File: config.mk
export PLATFORM = asap7
export DESIGN_NAME = regfile_access_ctrl
export DESIGN_NICKNAME = d
export VERILOG_FILES = /design/src/rtl/rf_pkg.sv /design/src/rtl/regfile_access_ctrl.sv
export SDC_FILE = /design/constraint.sdc
export NUM_CORES = 1
export LEC_CHECK = 0
export ABC_AREA = 1
export ABC_CLOCK_PERIOD_IN_PS = 350
export BUFFER_PORTS_ARGS = -buffer_cell BUFx2_ASAP7_75t_R
export CAP_MARGIN = 20
export CORE_MARGIN = 1
export CORE_UTILIZATION = 52
export CORNER = WC
export CTS_CLUSTER_DIAMETER = 15
export DETAILED_ROUTE_END_ITERATION = 8
export PLACE_DENSITY_LB_ADDON = 0.05
export SKIP_CTS_REPAIR_TIMING = 1
export SLEW_MARGIN = 25
export SYNTH_ARGS = -nofsm -noshare
export SYNTH_HDL_FRONTEND = slang
export SYNTH_SLANG_ARGS = --single-unit
File: constraint.sdc
# times in ps, capacitances in fF
create_clock -name clk -period 350 [get_ports clk]
set_clock_uncertainty 20 [all_clocks]
set_input_delay 17.5 -clock clk [delete_from_list [all_inputs] [get_ports clk]]
set_output_delay 17.5 -clock clk [all_outputs]
set_load 0.5 [all_outputs]
File: src/rtl/rf_pkg.sv
// rtl/rf_pkg.sv - shared widths, register-zero constant and sequencer state encoding
package rf_pkg;
  localparam int DW = 16;
  localparam int AW = 3;
  localparam logic [AW-1:0] REG_ZERO = 3'd0;

  typedef enum logic [2:0] {
    S_IDLE = 3'd0,
    S_READ = 3'd1,
    S_WAIT = 3'd2,
    S_EXEC = 3'd3,
    S_WB   = 3'd4
  } state_e;

  function automatic logic wb_needed(input logic wb, input logic [AW-1:0] rd);
    return wb && (rd != REG_ZERO);
  endfunction
endpackage

File: src/rtl/regfile_access_ctrl.sv
// rtl/regfile_access_ctrl.sv - one-instruction-at-a-time register file read/execute/writeback sequencer
module regfile_access_ctrl
  import rf_pkg::*;
(
  input  logic          clk,
  input  logic          rst,
  input  logic          req_valid,
  output logic          req_ready,
  input  logic [AW-1:0] req_rs,
  input  logic [AW-1:0] req_rt,
  input  logic [AW-1:0] req_rd,
  input  logic          req_wb,
  output logic          op_valid,
  output logic [DW-1:0] op_a,
  output logic [DW-1:0] op_b,
  input  logic          res_valid,
  input  logic [DW-1:0] res_data,
  output logic          done,
  output logic [AW-1:0] ra1,
  output logic [AW-1:0] ra2,
  input  logic [DW-1:0] rd1,
  input  logic [DW-1:0] rd2,
  output logic [AW-1:0] wa,
  output logic [DW-1:0] wd,
  output logic          RegWrite
);

  state_e        state_q, state_d;
  logic [AW-1:0] ra1_q, ra1_d, ra2_q, ra2_d, wa_q, wa_d, rd_q, rd_d;
  logic          wb_q, wb_d, op_valid_q, op_valid_d, done_q, done_d, regwrite_q, regwrite_d;
  logic [DW-1:0] op_a_q, op_a_d, op_b_q, op_b_d, wd_q, wd_d;

  always_ff @(posedge clk) begin
    if (rst) begin
      state_q    <= S_IDLE;
      ra1_q      <= '0;
      ra2_q      <= '0;
      wa_q       <= '0;
      rd_q       <= '0;
      wb_q       <= 1'b0;
      op_valid_q <= 1'b0;
      done_q     <= 1'b0;
      regwrite_q <= 1'b0;
      op_a_q     <= '0;
      op_b_q     <= '0;
      wd_q       <= '0;
    end else begin
      state_q    <= state_d;
      ra1_q      <= ra1_d;
      ra2_q      <= ra2_d;
      wa_q       <= wa_d;
      rd_q       <= rd_d;
      wb_q       <= wb_d;
      op_valid_q <= op_valid_d;
      done_q     <= done_d;
      regwrite_q <= regwrite_d;
      op_a_q     <= op_a_d;
      op_b_q     <= op_b_d;
      wd_q       <= wd_d;
    end
  end

  // done and RegWrite default low so each is a single-cycle pulse
  always_comb begin
    state_d    = state_q;
    ra1_d      = ra1_q;
    ra2_d      = ra2_q;
    wa_d       = wa_q;
    rd_d       = rd_q;
    wb_d       = wb_q;
    op_valid_d = op_valid_q;
    op_a_d     = op_a_q;
    op_b_d     = op_b_q;
    wd_d       = wd_q;
    done_d     = 1'b0;
    regwrite_d = 1'b0;
    case (state_q)
      S_IDLE: begin
        if (req_valid) begin
          ra1_d   = req_rs;
          ra2_d   = req_rt;
          rd_d    = req_rd;
          wb_d    = req_wb;
          state_d = S_READ;
        end
      end
      S_READ: state_d = S_WAIT;
      S_WAIT: begin
        op_a_d     = rd1;
        op_b_d     = rd2;
        op_valid_d = 1'b1;
        state_d    = S_EXEC;
      end
      S_EXEC: begin
        if (res_valid) begin
          wd_d       = res_data;
          wa_d       = rd_q;
          op_valid_d = 1'b0;
          if (wb_needed(wb_q, rd_q)) begin
            regwrite_d = 1'b1;
            state_d    = S_WB;
          end else begin
            done_d  = 1'b1;
            state_d = S_IDLE;
          end
        end
      end
      S_WB: begin
        done_d  = 1'b1;
        state_d = S_IDLE;
      end
      default: state_d = S_IDLE;
    endcase
  end

  assign req_ready = (state_q == S_IDLE);
  assign op_valid  = op_valid_q;
  assign op_a      = op_a_q;
  assign op_b      = op_b_q;
  assign done      = done_q;
  assign ra1       = ra1_q;
  assign ra2       = ra2_q;
  assign wa        = wa_q;
  assign wd        = wd_q;
  assign RegWrite  = regwrite_q;

endmodule

Yosys cells after proc, flatten, opt, wreduce, memory -nomap -nowiden
Cells that the tools add are included.

word-level totals
  bits of input ports = 62
  logic and storage cells = 39
  register bits = 67
  output and inout port bits = 61

cells by class
  eq/ne operators = 6
  mux-type cells = 10
  bitwise gates (word level) = 2
  reductions and logical operators = 9

operators with widths
  kind                                                             count
  3-bit case mux with 4 select lines                               1
  3-bit two-way mux                                                3
  2-bit AND reduction                                              4
  3-bit by 2-bit == test with 1-bit output, second input constant  2
  1-bit two-way mux                                                4
  2-bit inequality test, second input constant                     2
  1-bit case mux with 2 select lines                               2
  3-bit by 1-bit == test with 1-bit output, second input constant  1
  3-bit == test, second input constant                             1
  3-bit logical NOT                                                1
  3-bit nonzero test                                               1
  3-bit OR reduction                                               1
  1-bit NOT                                                        2
  2-bit nonzero test                                               1
  1-bit logical AND                                                1

Logic depth before layout (Yosys ltp)
Gate-level depths: netlist of run 1.

  depth after elaboration = 5
  depth in mapped cells = 7
  mapped depth without buffers = 4

Least setup slack after synthesis of run 1
No wires, ideal clock.

  kind = flip-flop to flip-flop
  start = reg state_q[0]
  end = reg op_a_q[10], in the netlist op_a[10]
  stages on the path, launching flop included = 7
  period minus slack after synthesis = 325.3 ps
  data arrival time = 275.3 ps
  setup time = 30.0 ps
  data required time = 300.0 ps
  slack = 24.7 ps
  buffers on the path = 2
  cells stage by stage = DFFHQNx1 -> AND2x4 -> NAND2x2 -> BUFx12f -> BUFx12f -> OAI21x1 -> AOI21x1

on the way
  word-level cells in the longest chain between the ends = 1

ends and longest elaborated chain
  what                                      line                       RTL
  from (decl)                               regfile_access_ctrl.sv:28  state_e state_q, state_d;
  from (signal assigned)                    regfile_access_ctrl.sv:48  state_q <= state_d;
  3-bit by 2-bit == test with 1-bit output  regfile_access_ctrl.sv:77  case (state_q)
  to (signal assigned)                      regfile_access_ctrl.sv:57  op_a_q <= op_a_d;
  to (decl)                                 regfile_access_ctrl.sv:31  logic [DW-1:0] op_a_q, op_a_d, op_b_q, op_b_d, wd_q, wd_d;

No other way between the ends.
A chain may end at the register's enable or synchronous reset.

Worst setup path in the final report of run 1
  start = reg state_q[1]
  end = out req_ready

on the way
  word-level cells in the longest chain between the ends = 1

ends and longest elaborated chain
  what               line                        RTL
  3-bit logical NOT  regfile_access_ctrl.sv:116  assign req_ready = (state_q == S_IDLE);
  to (decl)          regfile_access_ctrl.sv:8    output logic req_ready,

No other way between the ends.

==> metrics.txt, run 1 <==
Reg2Reg Depth=6; CTS tree=done; hold path start=req_rt[2]; failing checks=hold timing, setup timing; die width=between 10 and 15 um; Clk pin slew, worst setup/hold paths=approximately 44 ps; WL/cell=between 1 and 1.5 um; Hold Slack=-59.20 ps; Worst R2R Setup Slack=-5 ps; largest cells by area after synthesis=DFFHQNx1 42%, OAI21x1 16%, AOI21x1 11%; hold path cells=3; P_leak=836.9 nW; n_diodes=0; core area=about 86 um2; worst-margin pin slew=194.8 ps; Mean Syn Cell Area=~0.14 um2; top_reg_cell synth=DFFHQNx1; FF-to-FF End=wd[10]$_SDFFE_PP0P_; Clock Latency Late Sink=93 ps; ratio of cells with drive above 1 in the final layout=roughly 54%; Post-synth top cells=69 x INVx1, 67 x DFFHQNx1, 62 x OAI21x1; Clock Tree Buf Depth=2; HPWL Detailed=~640 um; synthesized area=46.13 um2; Worst VDD drop=approximately 2.2 mV; via count=3574; Final Hold Violating Endpoints=slightly above 60; top-area cell type share of the netlist area=42.35%; DRT Pass-1 Iters=2; most common cell in the netlist=INVx1; PD cells=6681 nW/um2; library cells used by synthesis=23; DIE AREA=around 130 um2; largest net degree at the start of global routing=25; Tightest Hold Check Type=in -> reg; min cycle time layout=383.9 ps; gr ovfl total=0; non-filler cells, final=roughly 660; worst flop-to-flop path startpoint=state_q[0]$_SDFFE_PP0P_; All-Layer GR Usage=~7.7%; Root Buffer=BUFx2; final worst path period share=109.7%; Critical Path Start Type=flop; GPL Wtd Cong=roughly 0.54; syn nets=between 300 and 400; Async SR Flop Fraction=0%; fin nets=647; first-pass GRT wire length=between 1000 and 1500 um; fmax=between 2 and 3 GHz; Final Max Tran Viols=0; DR DRC count=0; FP Rows=34; max_slew headroom=39.14%; critical path peak fanout=8; H-Tree Depth=3; area growth from synthesis to layout=44.12%; DP Area=between 50 and 60 um2; Worst setup EP type=output port; drt total wl=roughly 900 um; post-synthesis sequential area ratio=between 40% and 50%; crit path DAT=~350 ps; critical path type=reg -> out; DR vias/cell=around 5.4; initial core utilization=around 54%; pre-CTS WS=approximately 15 ps; outcome=finished with violations; DRT iter0 DRCs=50; Max-Cap Viols=0; setup ws final=-33.87 ps; Die H=around 11 um; required time of the critical path=313 ps; quantity of I/O buffers inserted on ports=approximately 120; placed cell count=519; Design Area, Final=between 60 and 70 um2; Hold EP=ra2[2]$_SDFFE_PP0P_; Num CTS Buffers=9; vias in the first global route=3041; Mapped Cells=~340; post-synth top area cell=DFFHQNx1; # IOs=123; number of sinks on the clock net=67; synth warn=1; Final ANT Viol Nets=0; Final setup viols=7; RSZ-0062 raised after global routing=true; synthesized flop and latch total=67
==> cell families after synthesis <==
family | count (synthesis) | synth area share [%]
DFF | 67 | 42.35
AOI/OAI and AO/OA | 110 | 27.65
and+or+nand+nor | 66 | 16.75
buffers and inverters | 92 | 13.24
==> critical path, cell delays in order, from the launching register on <==
cell and delay [ps]:
DFFHQNx1 96, BUFx3 46, NAND2x2 28, NOR2x2 27, BUFx12f 32, BUFx6f 24
==> sequential cells by signal, indices dropped and copies added (netlist names) <==
name	count
op_a	16
op_b	16
wd	16
ra1	3
ra2	3
rd_q	3
state_q	3
wa	3
RegWrite	1
done	1
op_valid	1
wb_q	1
==> worst max path at each step <==
| stage | startpoint | cells past startpoint | endpoint | slack [ps] |
|---|---|---|---|---|
| CTS | state_q[1]$_SDFFE_PP0P_ | 5 | req_ready | -91 |
| detailed placement | state_q[1]$_SDFFE_PP0P_ | 6 | ra1[1]$_SDFFE_PP0P_ | 15 |
| global placement | state_q[1]$_SDFFE_PP0P_ | 6 | ra2[0]$_SDFFE_PP0P_ | 18 |
| global route | state_q[1]$_SDFFE_PP0P_ | 5 | req_ready | -49 |
| finish | state_q[1]$_SDFFE_PP0P_ | 5 | req_ready | -34 |
| floorplan | state_q[0]$_SDFFE_PP0P_ | 6 | op_a[10]$_SDFFE_PP0P_ | 25 |
==> stage by stage <==
step,power (mW),utilization [%],setup TNS [ps]
2_1_floorplan,0.2871,-,0
3_3_place_gp,0.3116,64.93,0
3_5_place_dp,0.3128,64.93,0
4_1_cts,0.4220,66.71,-91.46
5_1_grt,0.4589,77.52,-175.4
6_report,0.4442,77.52,-44.74
==> layout make-up <==
class	count	area, um2
well taps	68	1.983
flip-flops and latches	67	19.54
clock buffers	15	1.531
multi-input cells	176	20.54
inverters	70	3.120
fillers	430	19.27
repair buffers	261	19.77
==> report_power, final <==
group	total, mW	switching [mW]	leakage [nW]	internal, mW
Sequential	0.210	0.00941	177	0.201
Clock	0.115	0.0586	25.0	0.0565
Combinational	0.119	0.0571	635	0.0612
==> metal layers <==
metal / part of all wire [%] / vias to the layer above / GRT usage [%] / routed length, um
M1: - / 1539 / - / -
M2: 37 / 1784 / 16.04 / 340
M3: 48 / 183 / 14.62 / 444
M4: 7.5 / 68 / 3.547 / 69
M5: 6.7 / 0 / 3.918 / 61
M6: 0 / 0 / 0 / 0
M7: 0 / - / 0 / 0
==> placed cells by master (no fill, tap or decap), drive strengths merged <==
| cell type | count |
|---|---|
| OA21 | 1 |
| NOR3 | 1 |
| OR3 | 2 |
| OAI21 | 62 |
| AND2 | 22 |
| BUF | 276 |
| NAND3 | 12 |
| AOI21 | 45 |
| INV | 70 |
| NOR2 | 24 |
| AO21 | 2 |
| NAND2 | 5 |
| DFFHQN | 67 |
Power figures use the tool's default switching activity.
==> inputs of run 2 (changes only) <==
--- a/config.mk
+++ b/config.mk
@@ -16,6 +16,7 @@
 export DETAILED_ROUTE_END_ITERATION = 8
 export PLACE_DENSITY_LB_ADDON = 0.05
 export SKIP_CTS_REPAIR_TIMING = 1
+export SKIP_LAST_GASP = 1
 export SLEW_MARGIN = 25
 export SYNTH_ARGS = -nofsm -noshare
 export SYNTH_HDL_FRONTEND = slang
==> metrics.txt, run 2 (synthesis results as in run 1) <==
failing checks=hold timing, setup timing; setup ws final=-33.87 ps; Worst setup EP type=output port; die width=approximately 11 um; DRT Pass-1 Iters=2; Final setup viols=11; worst flop-to-flop path startpoint=state_q[0]$_SDFFE_PP0P_; worst-margin pin slew=around 190 ps; Design Area, Final=between 60 and 70 um2; placed cell count=about 520; vias in the first global route=around 3000; Root Buffer=BUFx2; Worst VDD drop=between 2 and 2.5 mV; non-filler cells, final=~660; CTS tree=done; hold path cells=3; FF-to-FF End=wa[0]$_SDFFE_PP0P_; Critical Path Start Type=flop; All-Layer GR Usage=approximately 7.7%; post-layout power=around 0.44 mW; Clock Tree Buf Depth=2; critical path type=reg -> out; outcome=finished with violations; ratio of cells with drive above 1 in the final layout=53.82%; initial core utilization=53.79%; WL/cell=1.394 um; DP Area=55.68 um2; DR vias/cell=~5.4; # IOs=123; RSZ-0062 raised after global routing=true; first-pass GRT wire length=~1300 um; fmax=~2.6 GHz; critical path peak fanout=8; CP endpoint=req_ready; crit path DAT=between 300 and 400 ps; largest net degree at the start of global routing=25; area growth from synthesis to layout=44.06%; fin nets=roughly 650; Hold Slack=-59.20 ps; P_leak=approximately 840 nW; Final ANT Viol Nets=0; required time of the critical path=between 300 and 400 ps; Max-Cap Viols=0; Final Hold Violating Endpoints=62; Num CTS Buffers=9; HPWL Detailed=638.3 um; min cycle time layout=383.9 ps; H-Tree Depth=3; via count=between 3000 and 4000; quantity of I/O buffers inserted on ports=around 120; DR DRC count=0; crit path from=state_q[1]$_SDFFE_PP0P_; DRT iter0 DRCs=50; DIE AREA=130.4 um2; Tightest Hold Check Type=in -> reg; core area=between 80 and 90 um2; Clock Latency Late Sink=about 93 ps; Clk pin slew, worst setup/hold paths=around 44 ps; hold path start=req_rt[2]; gr ovfl total=0; number of sinks on the clock net=67; final worst path period share=109.7%; drt total wl=916 um; n_diodes=0; FP Rows=34; PD cells=around 6700 nW/um2; Worst R2R Setup Slack=-5 ps; Die H=11.42 um; commonest cells after routing, fill and taps aside=261 x BUFx2, 68 x INVx1, 67 x DFFHQNx1; Final Max Tran Viols=0; Setup TNS Final=-66.51 ps; Reg2Reg Depth=6; commonest non-fill, non-tap cell in the layout=BUFx2; GPL Wtd Cong=approximately 0.54; max_slew headroom=39.14%
run 2: metal layers:
metal | GRT usage, % | routed length, um | vias to the layer above
M6 | 0 | 0 | 0
M2 | 16.04 | 340 | 1785
M7 | 0 | 0 | -
M4 | 3.547 | 69 | 68
M1 | - | - | 1539
M5 | 3.918 | 61 | 0
M3 | 14.62 | 444 | 183
run 2: how the worst min path moves through the flow:
stage                     slack (ps)                    end
after floorplan                    8   op_a[4]$_SDFFE_PP0P_
after global placement            36   op_a[3]$_SDFFE_PP0P_
after detailed placement          36  op_a[13]$_SDFFE_PP0P_
after CTS                        -75  op_a[13]$_SDFFE_PP0P_
after global routing             -67    ra2[2]$_SDFFE_PP0P_
final                            -59    ra2[2]$_SDFFE_PP0P_
run 2: critical path: stages, from the launching register on:
cell and delay, ps:
DFFHQNx1 96, BUFx3 46, NAND2x2 28, NOR2x2 27
BUFx12f 32, BUFx6f 24
run 2: final cells by class:
class | instances | area, um2
timing repair buffer | 261 | 19.74
sequential | 67 | 19.54
inverter | 70 | 3.120
fill | 430 | 19.30
tap | 68 | 1.983
clock buffer | 15 | 1.531
multi-input combinational | 176 | 20.54
run 2: stage by stage:
step | worst slack (ps) | utilization (%)
floorplan | 24.75 | -
global placement | 17.73 | 64.93
detailed placement | 14.50 | 64.93
CTS | -91.46 | 66.71
global route | -48.62 | 77.49
finish | -33.87 | 77.49
run 2: where the power goes:
part | total, mW | internal, mW | leakage (nW) | switching (mW)
logic | 0.119 | 0.0611 | 634 | 0.0571
clock network | 0.115 | 0.0565 | 25.0 | 0.0586
registers | 0.210 | 0.201 | 177 | 0.00941
total | 0.444 | 0.318 | 836 | 0.125
